### config.mk
export PLATFORM = asap7
export DESIGN_NAME = sort_engine_flat
export DESIGN_NICKNAME = d
export VERILOG_FILES = /design/src/rtl/sort_pkg.sv /design/src/rtl/sort_if.sv /design/src/rtl/sort_regfile.sv /design/src/rtl/sort_engine.sv /design/src/flat_wrapper.sv
export SDC_FILE = /design/constraint.sdc
export NUM_CORES = 1
export LEC_CHECK = 0
export BUFFER_PORTS_ARGS = -buffer_cell BUFx2_ASAP7_75t_R
export CAP_MARGIN = 0
export CORE_MARGIN = 1.2
export CORE_UTILIZATION = 45
export CORNER = BC
export DETAILED_ROUTE_END_ITERATION = 16
export PLACE_DENSITY = 0.66
export SETUP_SLACK_MARGIN = 15.0
export SYNTH_ARGS = -nofsm -noshare
export SYNTH_HDL_FRONTEND = slang
export SYNTH_SLANG_ARGS = --single-unit
### constraint.sdc
# times in ps, capacitances in fF
create_clock -name clk -period 820 [get_ports clk]
set_clock_uncertainty 20 [all_clocks]
set_input_delay 164 -clock clk [delete_from_list [all_inputs] [get_ports clk]]
set_output_delay 164 -clock clk [all_outputs]
set_load 2 [all_outputs]
### src/rtl/sort_pkg.sv
// Shared types and constants for the in-place selection-sort engine.
package sort_pkg;

  typedef enum logic [2:0] {
    IDLE,
    LOAD,
    SCAN,
    SWAP,
    DONE
  } sort_state_t;

  localparam logic ASCENDING  = 1'b0;
  localparam logic DESCENDING = 1'b1;

endpackage

### src/rtl/sort_if.sv
// Control/load/read bundle for sort_engine; swap_count exists only when
// SORT_SWAP_COUNT_EN is defined.
interface sort_if #(
  parameter int WIDTH = 8,
  parameter int DEPTH = 8
);
  localparam int AW = $clog2(DEPTH);

  logic             s;
  logic             desc;
  logic             init_mode;
  logic [AW-1:0]    init_addr;
  logic [WIDTH-1:0] init_data;
  logic [AW-1:0]    rd_addr;
  logic [WIDTH-1:0] rd_data;
  logic             busy;
  logic             done;
`ifdef SORT_SWAP_COUNT_EN
  logic [AW-1:0]    swap_count;

  modport master (
    output s, desc, init_mode, init_addr, init_data, rd_addr,
    input  rd_data, busy, done, swap_count
  );
  modport slave (
    input  s, desc, init_mode, init_addr, init_data, rd_addr,
    output rd_data, busy, done, swap_count
  );
`else
  modport master (
    output s, desc, init_mode, init_addr, init_data, rd_addr,
    input  rd_data, busy, done
  );
  modport slave (
    input  s, desc, init_mode, init_addr, init_data, rd_addr,
    output rd_data, busy, done
  );
`endif
endinterface

### src/rtl/sort_regfile.sv
// DEPTH x WIDTH register array: external read, two index reads, external
// write and a dual-write swap port; asynchronously cleared.
module sort_regfile #(
  parameter int WIDTH = 8,
  parameter int DEPTH = 8,
  localparam int AW = $clog2(DEPTH)
) (
  input  logic             clk,
  input  logic             reset,
  input  logic [AW-1:0]    rd_addr,
  output logic [WIDTH-1:0] rd_data,
  input  logic [AW-1:0]    i_addr,
  output logic [WIDTH-1:0] i_data,
  input  logic [AW-1:0]    j_addr,
  output logic [WIDTH-1:0] j_data,
  input  logic             wr_en,
  input  logic [AW-1:0]    wr_addr,
  input  logic [WIDTH-1:0] wr_data,
  input  logic             swap_en,
  input  logic [AW-1:0]    swap_i,
  input  logic [WIDTH-1:0] swap_i_data,
  input  logic [AW-1:0]    swap_k,
  input  logic [WIDTH-1:0] swap_k_data
);
  localparam logic [AW:0] DEPTH_V = (AW+1)'(DEPTH);

  logic [WIDTH-1:0] mem [DEPTH];

  // NOTE: this array is reset on purpose; a sort aborted by reset must leave every entry at 0.
  always_ff @(posedge clk or posedge reset) begin
    if (reset) begin
      for (int n = 0; n < DEPTH; n++) mem[n] <= '0;
    end else if (swap_en) begin
      mem[swap_k] <= swap_k_data;
      mem[swap_i] <= swap_i_data;
    end else if (wr_en && ({1'b0, wr_addr} < DEPTH_V)) begin
      mem[wr_addr] <= wr_data;
    end
  end

  // Out-of-range addresses (non power-of-two DEPTH) read as zero.
  assign rd_data = ({1'b0, rd_addr} < DEPTH_V) ? mem[rd_addr] : '0;
  assign i_data  = ({1'b0, i_addr}  < DEPTH_V) ? mem[i_addr]  : '0;
  assign j_data  = ({1'b0, j_addr}  < DEPTH_V) ? mem[j_addr]  : '0;

endmodule

### src/rtl/sort_engine.sv
// In-place selection sort over a DEPTH x WIDTH array, fixed latency.
// Optional SORT_SWAP_COUNT_EN adds a count of performed swaps.
module sort_engine
  import sort_pkg::*;
#(
  parameter int WIDTH = 8,
  parameter int DEPTH = 8
) (
  input  logic  clk,
  input  logic  reset,
  sort_if.slave bus
);
  localparam int AW = $clog2(DEPTH);
  localparam logic [AW-1:0] LAST_IDX = AW'(DEPTH - 1);
  localparam logic [AW-1:0] PASS_END = AW'(DEPTH - 2);

  sort_state_t      state;
  logic [AW-1:0]    i, j, k;
  logic [WIDTH-1:0] best;
  logic             order;
  logic             busy, done;
  logic [WIDTH-1:0] i_data, j_data;
  logic             idle_like, swap_en;
`ifdef SORT_SWAP_COUNT_EN
  logic [AW-1:0]    swap_count;
  assign bus.swap_count = swap_count;
`endif

  function automatic logic better(input logic [WIDTH-1:0] a, input logic [WIDTH-1:0] b,
                                  input logic ord);
    return (ord == DESCENDING) ? (a > b) : (a < b);
  endfunction

  assign idle_like = (state == IDLE) || (state == DONE);
  assign swap_en   = (state == SWAP) && (k != i);

  sort_regfile #(.WIDTH(WIDTH), .DEPTH(DEPTH)) u_regfile (
    .clk         (clk),
    .reset       (reset),
    .rd_addr     (bus.rd_addr),
    .rd_data     (bus.rd_data),
    .i_addr      (i),
    .i_data      (i_data),
    .j_addr      (j),
    .j_data      (j_data),
    .wr_en       (idle_like && bus.init_mode),
    .wr_addr     (bus.init_addr),
    .wr_data     (bus.init_data),
    .swap_en     (swap_en),
    .swap_i      (i),
    .swap_i_data (best),
    .swap_k      (k),
    .swap_k_data (i_data)
  );

  // NOTE: all FSM state uses non-blocking assignments so every register samples pre-edge values.
  always_ff @(posedge clk or posedge reset) begin
    if (reset) begin
      state <= IDLE;
      i     <= '0;
      j     <= '0;
      k     <= '0;
      best  <= '0;
      order <= ASCENDING;
      busy  <= 1'b0;
      done  <= 1'b0;
`ifdef SORT_SWAP_COUNT_EN
      swap_count <= '0;
`endif
    end else begin
      case (state)
        IDLE, DONE: begin
          // A load in the same cycle as s takes priority and cancels the start.
          if (bus.init_mode) begin
            done  <= 1'b0;
            state <= IDLE;
          end else if (bus.s) begin
            order <= bus.desc;
            done  <= 1'b0;
            busy  <= 1'b1;
            i     <= '0;
            state <= LOAD;
`ifdef SORT_SWAP_COUNT_EN
            swap_count <= '0;
`endif
          end
        end
        LOAD: begin
          best  <= i_data;
          k     <= i;
          j     <= i + 1'b1;
          state <= SCAN;
        end
        SCAN: begin
          if (better(j_data, best, order)) begin
            best <= j_data;
            k    <= j;
          end
          if (j == LAST_IDX) state <= SWAP;
          else               j     <= j + 1'b1;
        end
        SWAP: begin
`ifdef SORT_SWAP_COUNT_EN
          if (k != i) swap_count <= swap_count + 1'b1;
`endif
          if (i == PASS_END) begin
            busy  <= 1'b0;
            done  <= 1'b1;
            state <= DONE;
          end else begin
            i     <= i + 1'b1;
            state <= LOAD;
          end
        end
        default: state <= IDLE;
      endcase
    end
  end

  assign bus.busy = busy;
  assign bus.done = done;

endmodule

### src/flat_wrapper.sv
// flat-port wrapper written by rule: the top's interface ports become plain ports
module sort_engine_flat import sort_pkg::*;
#(
  parameter int WIDTH = 8,
  parameter int DEPTH = 8
)
  (clk, reset, bus_s, bus_desc, bus_init_mode, bus_init_addr, bus_init_data, bus_rd_addr, bus_rd_data, bus_busy, bus_done);
  sort_if #(.WIDTH(WIDTH), .DEPTH(DEPTH)) bus_i ();
  input  logic clk;
  input  logic reset;
  input wire logic [$bits(bus_i.s)-1:0] bus_s;
  input wire logic [$bits(bus_i.desc)-1:0] bus_desc;
  input wire logic [$bits(bus_i.init_mode)-1:0] bus_init_mode;
  input wire logic [$bits(bus_i.init_addr)-1:0] bus_init_addr;
  input wire logic [$bits(bus_i.init_data)-1:0] bus_init_data;
  input wire logic [$bits(bus_i.rd_addr)-1:0] bus_rd_addr;
  output wire logic [$bits(bus_i.rd_data)-1:0] bus_rd_data;
  output wire logic [$bits(bus_i.busy)-1:0] bus_busy;
  output wire logic [$bits(bus_i.done)-1:0] bus_done;
  assign bus_i.s = bus_s;
  assign bus_i.desc = bus_desc;
  assign bus_i.init_mode = bus_init_mode;
  assign bus_i.init_addr = bus_init_addr;
  assign bus_i.init_data = bus_init_data;
  assign bus_i.rd_addr = bus_rd_addr;
  assign bus_rd_data = bus_i.rd_data;
  assign bus_busy = bus_i.busy;
  assign bus_done = bus_i.done;
  sort_engine #(.WIDTH(WIDTH), .DEPTH(DEPTH)) u_core (.clk(clk), .reset(reset), .bus(bus_i));
endmodule
==> flow_summary.rst, run 1 <==
.. list-table::
   :header-rows: 1

   * - Metric
     - Value
   * - Outcome
     - finished, final reports clean
   * - Number of rows in the core area
     - 56
   * - Diodes inserted
     - 0
   * - Area growth from synthesis to layout
     - 6.23%
   * - Post-CTS Setup Inserts
     - 0
   * - Unrepaired setup endpoints after global routing
     - false
   * - Post-CTS Hold Buffers
     - 0
   * - Finish-stage setup viols
     - 0
   * - Floorplan Core Area
     - 234 um2
   * - Ratio of cells with drive above 1 in the final layout
     - 27.0%
   * - Maximum frequency from static timing analysis
     - 1830 MHz
   * - Path category of the worst min-delay check
     - flop to flop
   * - Number of DRC violations after detailed-routing iteration 0
     - 468
   * - Filler Cell Count
     - 1308
   * - Final critical-path share of the clock period
     - 66.5%
   * - Number of global-route vias before repair
     - 7919
   * - Count of vias placed by the detailed router
     - 9553
   * - Insertion delay to the later sink of the worst-skew pair
     - 51 ps
   * - Die outline height
     - 17.9 um
   * - Critical path buffers and inverters
     - 3
   * - Maximum number of pins on one net before global-route repair
     - 66
   * - Final layout net count
     - 976
   * - Horizontal die dimension
     - 17.9 um
   * - Synth top cells by count
     - 139 x AO21x1, 113 x OA211x2, 92 x INVx1, 92 x NAND2x1, 87 x DFFASRHQNx1
   * - Count of H-tree levels built during CTS
     - 3
   * - DP Wirelength
     - 2.46 mm
   * - Core occupancy in the finished layout
     - 49.4%
   * - Final min period
     - 545 ps
   * - Actual transition at the worst max-transition pin
     - 182 ps
   * - Number of primary I/O pins
     - 29
   * - ANT nets after route
     - 0
   * - P per Cell Area
     - 12300 mW/mm2
   * - Main synth FF type
     - DFFASRHQNx1
   * - Synthesized flop and latch total
     - 87
   * - Accumulated negative setup slack
     - 0 ps
   * - Clock buffers created by TritonCTS
     - 9
   * - Most used standard cell by instance count after synthesis
     - AO21x1
   * - Cells taking the most area after synthesis
     - DFFASRHQNx1 30%, OA211x2 12%, AO21x1 11%
   * - Number of warnings reported in the yosys synthesis log
     - 1
   * - Clock Sinks
     - 87
   * - Post-route total power
     - 1.42 mW
   * - Crit-path slowest cell
     - BUFx2
   * - Global-route wire length before repair
     - 4.83 mm
   * - Proportion of netlist area held by the largest area contributor
     - 30.4%
   * - Clk root buf
     - BUFx4
   * - Crit end category
     - primary output
   * - Drt first pass iters
     - 7
   * - Total standard cell area after synthesis
     - 109 um2
   * - Maximum buffer depth of the clock tree
     - 2
   * - Worst path most repeated cell
     - BUFx2
   * - TritonCTS clock tree
     - built
   * - Sequential cell area fraction in the yosys report
     - 30.4%
   * - Critical path required time
     - 636 ps
   * - Critical path's top delay family
     - buffers and inverters
   * - Hold violation count in the final report
     - 0
   * - R2r setup slk
     - 340 ps
   * - Critical setup path kind
     - input port to primary output
   * - Total detailed-routing wirelength
     - 3.33 mm
   * - Initial Utilization
     - 46.5%
   * - Static Leak
     - 62.1 nW
   * - Die area
     - 321 um2
   * - Congestion Overflow GR
     - 0
   * - DR vias/cell
     - 8.89
   * - Routed len/inst
     - 3.10 um
   * - Mapped Avg Cell Area
     - 0.122 um2
   * - Post-synthesis async set-or-reset flop share
     - 100%
   * - Peak fanout along the critical path
     - 41
   * - Max incr delay on CP
     - 47 ps
   * - Leading area contributor after synthesis
     - DFFASRHQNx1
   * - Number of gates resized after CTS
     - 0
   * - Clock input transition at the sequential cells of the worst setup and hold paths
     - 21 ps
   * - Max capacitance violation total
     - 0
   * - Highest ir drop seen on vdd
     - 2.61 mV
   * - IO buf count
     - 28
   * - Post-synthesis instance total
     - 887
   * - Post-synthesis cell type count
     - 33
   * - Crit path cell chain
     - BUFx2 -> INVx1 -> OA211x2 -> AO21x1 -> OA21x2 -> BUFx2
   * - Routability Congestion
     - 0.659
   * - Worst slew slack as a fraction of its limit
     - 43.2%
   * - Nature of the critical path startpoint
     - input port
   * - Number of remaining DRC errors
     - 0
   * - Number of slew-limit violations in the final report
     - 0
   * - Total global routing track utilization
     - 12.2%
   * - Endpoint arrival time on the critical path
     - 361 ps
==> state kept, by name, summed over array words and instances (netlist names) <==
register,cells
u_core.best,8
u_core.bus.busy,1
u_core.order,1
u_core.i,3
u_core.u_regfile.mem,64
u_core.state,3
u_core.bus.done,1
u_core.k,3
u_core.j,3
==> through the flow <==
stage	cell area (um2)	std cells	setup WS [ps]	hold WS (ps)
floorplan	112	973	378	16.9
global placement	113	1058	291	17.9
detailed placement	113	1058	289	18.4
CTS	115	1074	289	18.5
global route	115	1074	278	19.5
finish	115	1074	275	18.2
==> path summary, 6_finish.rpt <==
kind                                     start                       end  depth (start not counted)
worst min-delay path               u_core.i[0]               u_core.i[0]                          1
worst min register to register     u_core.i[0]               u_core.i[0]                          1
min in group asynchronous                reset  u_core.u_regfile.mem[33]                          2
worst max-delay path            bus_rd_addr[0]            bus_rd_data[4]                          6
worst max register to register     u_core.j[0]            u_core.best[6]                         11
max in group asynchronous                reset  u_core.u_regfile.mem[10]                          3
==> layout by cell type, fill, tap and decap left out, types with 5 or more instances in the layout <==
cell	n
OAI21x1	6
TIEHIx1	87
BUFx4	9
OR2x2	12
AND2x2	22
INVx1	91
AO21x1	139
AOI21x1	11
BUFx2	28
NAND2x1	92
OA211x2	113
DFFASRHQNx1	87
AO32x1	10
OA21x2	49
AND3x1	32
OR4x1	5
XNOR2x2	10
OR3x1	31
AO221x1	61
NOR2x1	40
==> final cells by class <==
cell class / instances / area (um2) / area share [%]
inverter: 93 / 4.10 / 3.55
timing repair buffer: 32 / 2.39 / 2.07
multi-input combinational: 647 / 66.6 / 57.8
tie: 87 / 3.81 / 3.30
sequential: 87 / 33.0 / 28.6
tap: 112 / 3.27 / 2.83
clock buffer: 12 / 1.56 / 1.35
clock inverter: 4 / 0.598 / 0.519
==> per-layer routing <==
metal  vias up  global-route usage (%)  routed length, um
M3        1050                    23.2               1510
M5           8                    1.95                 99
M1        3309                       -                  -
M6           0                  0.0579                  4
M2        5082                    29.7               1090
M4         104                    4.76                625
M7           -                       0                  0
==> worst reg2reg max path, stage by stage (launching register included) <==
cell,delay (ps)
DFFASRHQNx1,110
BUFx3,49
NAND2x1,30
OA211x2,30
AO21x1,28
OR3x1,34
OA211x2,30
AO221x1,29
AO211x2,19
OA211x2,51
NAND2x1,19
OA21x2,18
==> cells by family (layout without fill, tap and decap cells) <==
group / Yosys count / count (layout) / synth area share [%]
flip-flops: 87 / 87 / 30.4
AO/OA/AOI/OAI: 397 / 397 / 40.3
adder cells (fa/ha/maj): 1 / 1 / 0.121
AND/OR/NAND/NOR: 239 / 239 / 19.4
XOR/XNOR: 10 / 10 / 1.48
other: 1 / 87 / 0.0403
buffers and inverters: 152 / 141 / 8.21
==> where the power goes <==
| part | switching, mW | internal [mW] | total [mW] |
|---|---|---|---|
| Clock | 0.0630 | 0.0519 | 0.115 |
| Combinational | 0.495 | 0.438 | 0.932 |
| Sequential | 0.112 | 0.261 | 0.372 |
| Total | 0.669 | 0.751 | 1.42 |
Power figures use the tool's default switching activity.
==> run 2: changes to the inputs <==
==> constraint.sdc (replaced) <==
# times in ps, capacitances in fF
create_clock -name clk -period 540 [get_ports clk]
set_clock_uncertainty 20 [all_clocks]
set_input_delay 108 -clock clk [delete_from_list [all_inputs] [get_ports clk]]
set_output_delay 108 -clock clk [all_outputs]
set_load 2 [all_outputs]
==> run 2 against run 1 <==
Combinational power increased by 52%. Worst hold slack improved by 0.48 ps. Power increased by 51%. Sequential power increased by 53%. Register-to-register slack got worse by 240 ps. Critical endpoint is now u_core.best[3]. Global-route usage about the same. Sequential share of layout area about the same. Sequential cell count unchanged. Core utilization about the same. Non-clock buffer count unchanged. Largest cell class unchanged. Design area about the same. Wire length increased by 0.93%.
==> flow_summary.rst, run 2 (synthesis gave the netlist of run 1 again) <==
.. list-table::
   :header-rows: 1

   * - Metric
     - Value
   * - Clock buffers created by TritonCTS
     - 9 (unchanged)
   * - Global-route wire length before repair
     - 4.80 mm (was 4.83 mm)
   * - Number of DRC violations after detailed-routing iteration 0
     - 615 (was 468)
   * - Diodes inserted
     - 0 (unchanged)
   * - Hold violation count in the final report
     - 0 (unchanged)
   * - Endpoint arrival time on the critical path
     - 457 ps (was 361 ps)
   * - Area growth from synthesis to layout
     - 6.15% (was 6.23%)
   * - Internal power
     - 1.13 mW (was 0.751 mW)
   * - DR vias/cell
     - 9.11 (was 8.89)
   * - Post-CTS Setup Inserts
     - 0 (unchanged)
   * - Number of slew-limit violations in the final report
     - 0 (unchanged)
   * - Total detailed-routing wirelength
     - 3.36 mm (was 3.33 mm)
   * - Maximum number of pins on one net before global-route repair
     - 66 (unchanged)
   * - Unrepaired setup endpoints after global routing
     - false (unchanged)
   * - Post-Place Cells
     - 1058 (unchanged)
   * - Maximum buffer depth of the clock tree
     - 2 (unchanged)
   * - Nature of the critical path startpoint
     - flop (was input port)
   * - Floorplan Core Area
     - 234 um2 (unchanged)
   * - TritonCTS clock tree
     - built (unchanged)
   * - Crit-path slowest cell
     - DFFASRHQNx1 (was BUFx2)
   * - Number of global-route vias before repair
     - 7874 (was 7919)
   * - Worst path most repeated cell
     - OA211x2 (was BUFx2)
   * - Peak fanout along the critical path
     - 39 (was 41)
   * - Sw Pwr
     - 1.02 mW (was 0.669 mW)
   * - Minimum hold slack
     - 18.7 ps (was 18.2 ps)
   * - Static Leak
     - 62.1 nW (about the same)
   * - Sequential fraction of design power
     - 26.5% (was 26.2%)
   * - Critical path's top delay family
     - compound AO/OA/AOI/OAI gates (was buffers and inverters)
   * - Path category of the worst min-delay check
     - flop to flop (unchanged)
   * - Clock Sinks
     - 87 (unchanged)
   * - Routability Congestion
     - 0.644 (was 0.659)
   * - Highest ir drop seen on vdd
     - 4.71 mV (was 2.61 mV)
   * - Clock input transition at the sequential cells of the worst setup and hold paths
     - 22 ps (was 21 ps)
   * - Count of vias placed by the detailed router
     - 9775 (was 9553)
   * - Switching share of power
     - 47.4% (was 47.1%)
   * - Finish-stage setup viols
     - 0 (unchanged)
   * - Die area
     - 321 um2 (unchanged)
   * - Die outline height
     - 17.9 um (unchanged)
   * - Post-CTS Hold Buffers
     - 0 (unchanged)
   * - Worst slew slack as a fraction of its limit
     - 29.2% (was 43.2%)
   * - Insertion delay to the later sink of the worst-skew pair
     - 52 ps (was 51 ps)
   * - Critical path buffers and inverters
     - 1 (was 3)
   * - Leading cell type in the layout, fill and taps excluded
     - AO21x1 (unchanged)
   * - Relative contribution of combinational cells to total power
     - 65.9% (was 65.7%)
   * - Final layout net count
     - 976 (unchanged)
   * - Post-route total power
     - 2.15 mW (was 1.42 mW)
   * - Largest register FFs
     - 64 (unchanged)
   * - Final Non-Filler Cells
     - 1073 (was 1074)
   * - Register with the highest flop count
     - u_core.u_regfile.mem (unchanged)
   * - Ratio of cells with drive above 1 in the final layout
     - 27.0% (about the same)
   * - Final min period
     - 440 ps
   * - Number of gates resized after CTS
     - 0 (unchanged)
   * - Accumulated negative setup slack
     - 0 ps (unchanged)
   * - Filler Cell Count
     - 1268 (was 1308)
   * - Crit path cell chain
     - BUFx6f -> NAND2x1 -> OA211x2 -> AO21x1 -> OR3x1 -> OA211x2 -> AO221x1 -> AO211x2 -> OA211x2 -> NAND2x1 -> OA21x2 (was BUFx2 -> INVx1 -> OA211x2 -> AO21x1 -> OA21x2 -> BUFx2)
   * - Actual transition at the worst max-transition pin
     - 227 ps (was 182 ps)
   * - Drt first pass iters
     - 5 (was 7)
   * - Congestion Overflow GR
     - 0 (unchanged)
   * - Maximum frequency from static timing analysis
     - 2270 MHz
   * - Clk root buf
     - BUFx4 (unchanged)
   * - Crit end category
     - flop (was primary output)
   * - Critical setup path kind
     - flop to flop (was input port to primary output)
   * - Top library cells by usage in the layout, fill and taps aside
     - 139 x AO21x1, 113 x OA211x2, 92 x NAND2x1 (unchanged)
   * - Portion of total power attributed to the clock network
     - 7.6% (was 8.1%)
   * - Number of remaining DRC errors
     - 0 (unchanged)
   * - Initial Utilization
     - 46.5% (unchanged)
   * - Total global routing track utilization
     - 12.2% (about the same)
   * - Horizontal die dimension
     - 17.9 um (unchanged)
   * - Max capacitance violation total
     - 0 (unchanged)
   * - DP Wirelength
     - 2.46 mm (about the same)
   * - Outcome
     - finished, final reports clean (unchanged)
   * - Number of rows in the core area
     - 56 (unchanged)
   * - IO buf count
     - 28 (unchanged)
   * - Final critical-path share of the clock period
     - 81.4%
   * - P per Cell Area
     - 18700 mW/mm2 (was 12300 mW/mm2)
   * - Registers with the highest flip-flop counts
     - u_core.u_regfile.mem: 64 flops, u_core.best: 8 flops (unchanged)
   * - Number of primary I/O pins
     - 29 (unchanged)
   * - Count of H-tree levels built during CTS
     - 3 (unchanged)
   * - Critical path required time
     - 557 ps (was 636 ps)
   * - ANT nets after route
     - 0 (unchanged)
   * - Routed len/inst
     - 3.13 um (was 3.10 um)
   * - Max incr delay on CP
     - 84 ps (was 47 ps)
==> run 2: changes by cell type in the layout (fill, tap and decap cells not counted), sizes merged <==
cell  previous run  this run
INV             96        95
==> run 2: stage by stage <==
stage	utilization [%]	worst slack [ps]	area, um2
after floorplan	-	210	112
after global placement	48.5	121	113
after detailed placement	48.5	119	113
after CTS	49.3	115	115
after global routing	49.3	94.7	115
final	49.3	100	115
==> run 2: layer usage <==
metal	wire length, um	vias to the layer above	track usage [%]
M1	-	3308	-
M7	0	-	0
M4	601	122	5.01
M2	1100	5215	29.2
M6	8	0	0
M5	94	10	2.08
M3	1550	1120	23.5
==> run 2: final timing paths <==
path                                      start                        to  slack [ps]  cells after the start
worst max-delay path                u_core.j[0]            u_core.best[3]         100                     11
worst min-delay path            u_core.bus.done           u_core.bus.done          19                      1
worst max register to register      u_core.j[0]            u_core.best[3]         100                     11
worst min register to register  u_core.bus.done           u_core.bus.done          19                      1
max in group asynchronous                 reset   u_core.u_regfile.mem[1]         354                      3
min in group asynchronous                 reset  u_core.u_regfile.mem[63]          63                      2
==> run 2: cell type report <==
cell class / instances / area (um2) / share of cell area, %
timing repair buffer: 32 / 2.51 / 2.18
multi-input combinational: 647 / 66.6 / 57.8
tap: 112 / 3.27 / 2.84
sequential: 87 / 33.0 / 28.6
clock inverter: 3 / 0.496 / 0.430
tie: 87 / 3.81 / 3.30
clock buffer: 12 / 1.46 / 1.27
inverter: 93 / 4.10 / 3.56
==> run 2: worst register-to-register path: cells and delay by family (launching register included) <==
family                 cells  stage delay, ps
AND/OR/NAND/NOR            3              80
AO/OA/AOI/OAI              7             200
flip-flops                 1              84
buffers and inverters      1              41
==> run 2: power groups by stage <==
stage / combinational [mW] / sequential [mW] / clock, mW
after CTS: 1.39 / 0.565 / 0.162
after detailed placement: 1.38 / 0.573 / 0
after global placement: 1.38 / 0.573 / 0
final: 1.42 / 0.570 / 0.163
after floorplan: 1.27 / 0.502 / 0
after global routing: 1.45 / 0.576 / 0.169
==> run 3: changes to the inputs <==
--- a/config.mk
+++ b/config.mk
@@ -11,7 +11,7 @@
 export CORE_UTILIZATION = 45
 export CORNER = BC
 export DETAILED_ROUTE_END_ITERATION = 16
-export PLACE_DENSITY = 0.66
+export PLACE_DENSITY = 0.69
 export SETUP_SLACK_MARGIN = 15.0
 export SYNTH_ARGS = -nofsm -noshare
 export SYNTH_HDL_FRONTEND = slang
==> constraint.sdc (replaced) <==
# times in ps, capacitances in fF
create_clock -name clk -period 395 [get_ports clk]
set_clock_uncertainty 20 [all_clocks]
set_input_delay 79 -clock clk [delete_from_list [all_inputs] [get_ports clk]]
set_output_delay 79 -clock clk [all_outputs]
set_load 2 [all_outputs]
==> run 3 against run 2 <==
Core utilization up 0.60 points. Worst setup slack worse by 72 ps. Non-clock buffer count up 14. Via count down 0.17%. Clock-buffer cell count down 1. Sequential power up 31%.
==> flow_summary.rst, run 3 (synthesis gave the netlist of run 1 again) <==
.. list-table::
   :header-rows: 1

   * - Metric
     - Value
   * - DR vias/cell
     - 8.96 (was 9.11)
   * - Unrepaired setup endpoints after global routing
     - false (unchanged)
   * - Horizontal die dimension
     - 17.9 um (unchanged)
   * - Max capacitance violation total
     - 0 (unchanged)
   * - Number of remaining DRC errors
     - 0 (unchanged)
   * - Diodes inserted
     - 0 (unchanged)
   * - P per Cell Area
     - 25300 mW/mm2 (was 18700 mW/mm2)
   * - Cell area after layout
     - 117 um2 (was 115 um2)
   * - Maximum buffer depth of the clock tree
     - 2 (unchanged)
   * - ANT nets after route
     - 0 (unchanged)
   * - Final min period
     - 367 ps (was 440 ps)
   * - Worst slew slack as a fraction of its limit
     - 53.8% (was 29.2%)
   * - Routed len/inst
     - 3.09 um (was 3.13 um)
   * - Drt first pass iters
     - 5 (unchanged)
   * - Post-CTS Setup Inserts
     - 0 (unchanged)
   * - Hold violation count in the final report
     - 0 (unchanged)
   * - Clk root buf
     - BUFx4 (unchanged)
   * - Floorplan Core Area
     - 234 um2 (unchanged)
   * - Maximum frequency from static timing analysis
     - 2730 MHz (was 2270 MHz)
   * - Ratio of cells with drive above 1 in the final layout
     - 28.1% (was 27.0%)
   * - Leading cell type in the layout, fill and taps excluded
     - AO21x1 (unchanged)
   * - Number of primary I/O pins
     - 29 (unchanged)
   * - Path category of the worst min-delay check
     - flop to flop (unchanged)
   * - Outcome
     - finished, final reports clean (unchanged)
   * - Post-route total power
     - 2.95 mW (was 2.15 mW)
   * - Critical path required time
     - 413 ps (was 557 ps)
   * - Clock Sinks
     - 87 (unchanged)
   * - Global-route wire length before repair
     - 4.80 mm (unchanged)
   * - Die outline height
     - 17.9 um (unchanged)
   * - IO buf count
     - 28 (unchanged)
   * - Area growth from synthesis to layout
     - 7.44% (was 6.15%)
   * - Peak fanout along the critical path
     - 27 (was 39)
   * - Congestion Overflow GR
     - 0 (unchanged)
   * - Finish-stage setup viols
     - 0 (unchanged)
   * - Initial Utilization
     - 46.5% (unchanged)
   * - Die area
     - 321 um2 (unchanged)
   * - Maximum number of pins on one net before global-route repair
     - 51 (was 66)
   * - Register with the highest flop count
     - u_core.u_regfile.mem (unchanged)
   * - Highest ir drop seen on vdd
     - 7.18 mV (was 4.71 mV)
   * - Post-CTS Hold Buffers
     - 0 (unchanged)
   * - Count of vias placed by the detailed router
     - 9758 (was 9775)
   * - Count of H-tree levels built during CTS
     - 3 (unchanged)
   * - Number of global-route vias before repair
     - 7784 (was 7874)
   * - Final layout net count
     - 991 (was 976)
   * - Static Leak
     - 63.8 nW (was 62.1 nW)
   * - Core occupancy in the finished layout
     - 49.9% (was 49.3%)
   * - Nature of the critical path startpoint
     - flop (unchanged)
   * - Final Non-Filler Cells
     - 1089 (was 1073)
   * - Total detailed-routing wirelength
     - 3.37 mm (was 3.36 mm)
   * - Number of rows in the core area
     - 56 (unchanged)
   * - Total global routing track utilization
     - 12.2% (about the same)
   * - Pre-CTS setup slack
     - 30.7 ps (was 119 ps)
   * - Filler Cell Count
     - 1276 (was 1268)
   * - Top library cells by usage in the layout, fill and taps aside
     - 139 x AO21x1, 114 x OA211x2, 92 x NAND2x1 (was 139 x AO21x1, 113 x OA211x2, 92 x NAND2x1)
   * - Crit end category
     - flop (unchanged)
   * - Largest register FFs
     - 64 (unchanged)
   * - Clock input transition at the sequential cells of the worst setup and hold paths
     - 22 ps (about the same)
   * - Post-Place Cells
     - 1072 (was 1058)
   * - Post-DP Area
     - 115 um2 (was 113 um2)
   * - Endpoint arrival time on the critical path
     - 385 ps (was 457 ps)
   * - Number of gates resized after CTS
     - 0 (unchanged)
   * - Critical setup path kind
     - flop to flop (unchanged)
   * - Actual transition at the worst max-transition pin
     - 148 ps (was 227 ps)
   * - Clock buffers created by TritonCTS
     - 9 (unchanged)
   * - Number of DRC violations after detailed-routing iteration 0
     - 482 (was 615)
   * - Final critical-path share of the clock period
     - 92.8% (was 81.4%)
   * - M4 wirelength from detailed routing
     - 628 um (was 601 um)
   * - Registers with the highest flip-flop counts
     - u_core.u_regfile.mem: 64 flops, u_core.best: 8 flops (unchanged)
   * - Minimum hold slack
     - 18.6 ps (was 18.7 ps)
   * - Accumulated negative setup slack
     - 0 ps (unchanged)
   * - TritonCTS clock tree
     - built (unchanged)
   * - Worst-case setup margin in the final layout
     - 28.3 ps (was 100 ps)
   * - Routability Congestion
     - 0.656 (was 0.644)
   * - Number of slew-limit violations in the final report
     - 0 (unchanged)
   * - Insertion delay to the later sink of the worst-skew pair
     - 53 ps (was 52 ps)
   * - M3 WL
     - 1.53 mm (was 1.55 mm)
   * - DP Wirelength
     - 2.49 mm (was 2.46 mm)
   * - M2 Routed Length
     - 1.10 mm (about the same)
-- run 3: final cells by class --
class	instances	area [um2]	share of cell area, %
Sequential cell	87	33.0	28.3
Tie cell	87	3.81	3.26
Inverter	93	4.10	3.51
Multi-Input combinational cell	648	66.7	57.2
Timing Repair Buffer	46	3.91	3.35
Clock inverter	5	0.452	0.388
Tap cell	112	3.27	2.80
Clock buffer	11	1.39	1.19
-- run 3: report_power, final --
part / internal, mW / total, mW / switching [mW]
clock: 0.0973 / 0.227 / 0.130
combinational: 0.917 / 1.98 / 1.06
sequential: 0.541 / 0.745 / 0.204
-- run 3: worst paths after layout --
check / startpoint / endpoint / slack [ps] / cells past startpoint
worst max-delay path: u_core.j[0] / u_core.best[5] / 28 / 11
max in group asynchronous: reset / u_core.u_regfile.mem[4] / 237 / 3
worst min register to register: u_core.bus.done / u_core.bus.done / 19 / 1
min in group asynchronous: reset / u_core.u_regfile.mem[62] / 32 / 2
worst min-delay path: u_core.bus.done / u_core.bus.done / 19 / 1
worst max register to register: u_core.j[0] / u_core.best[5] / 28 / 11
-- run 3: critical path, cell delays in order, from the launching register on --
cell,delay (ps)
DFFASRHQNx1,48
BUFx6f,25
BUFx3,27
OA21x2,21
AO21x1,22
OR3x1,27
OA211x2,29
AO221x1,29
AO211x2,20
OA211x2,44
NAND2x1,14
OA21x2,17
-- run 3: metal layers --
layer	GRT usage [%]	part of all wire, %	vias to the layer above
M7	0	0	-
M6	0	0.12	0
M5	1.84	3.0	6
M4	4.26	19	122
M3	23.1	45	1106
M2	30.4	33	5182
M1	-	-	3342
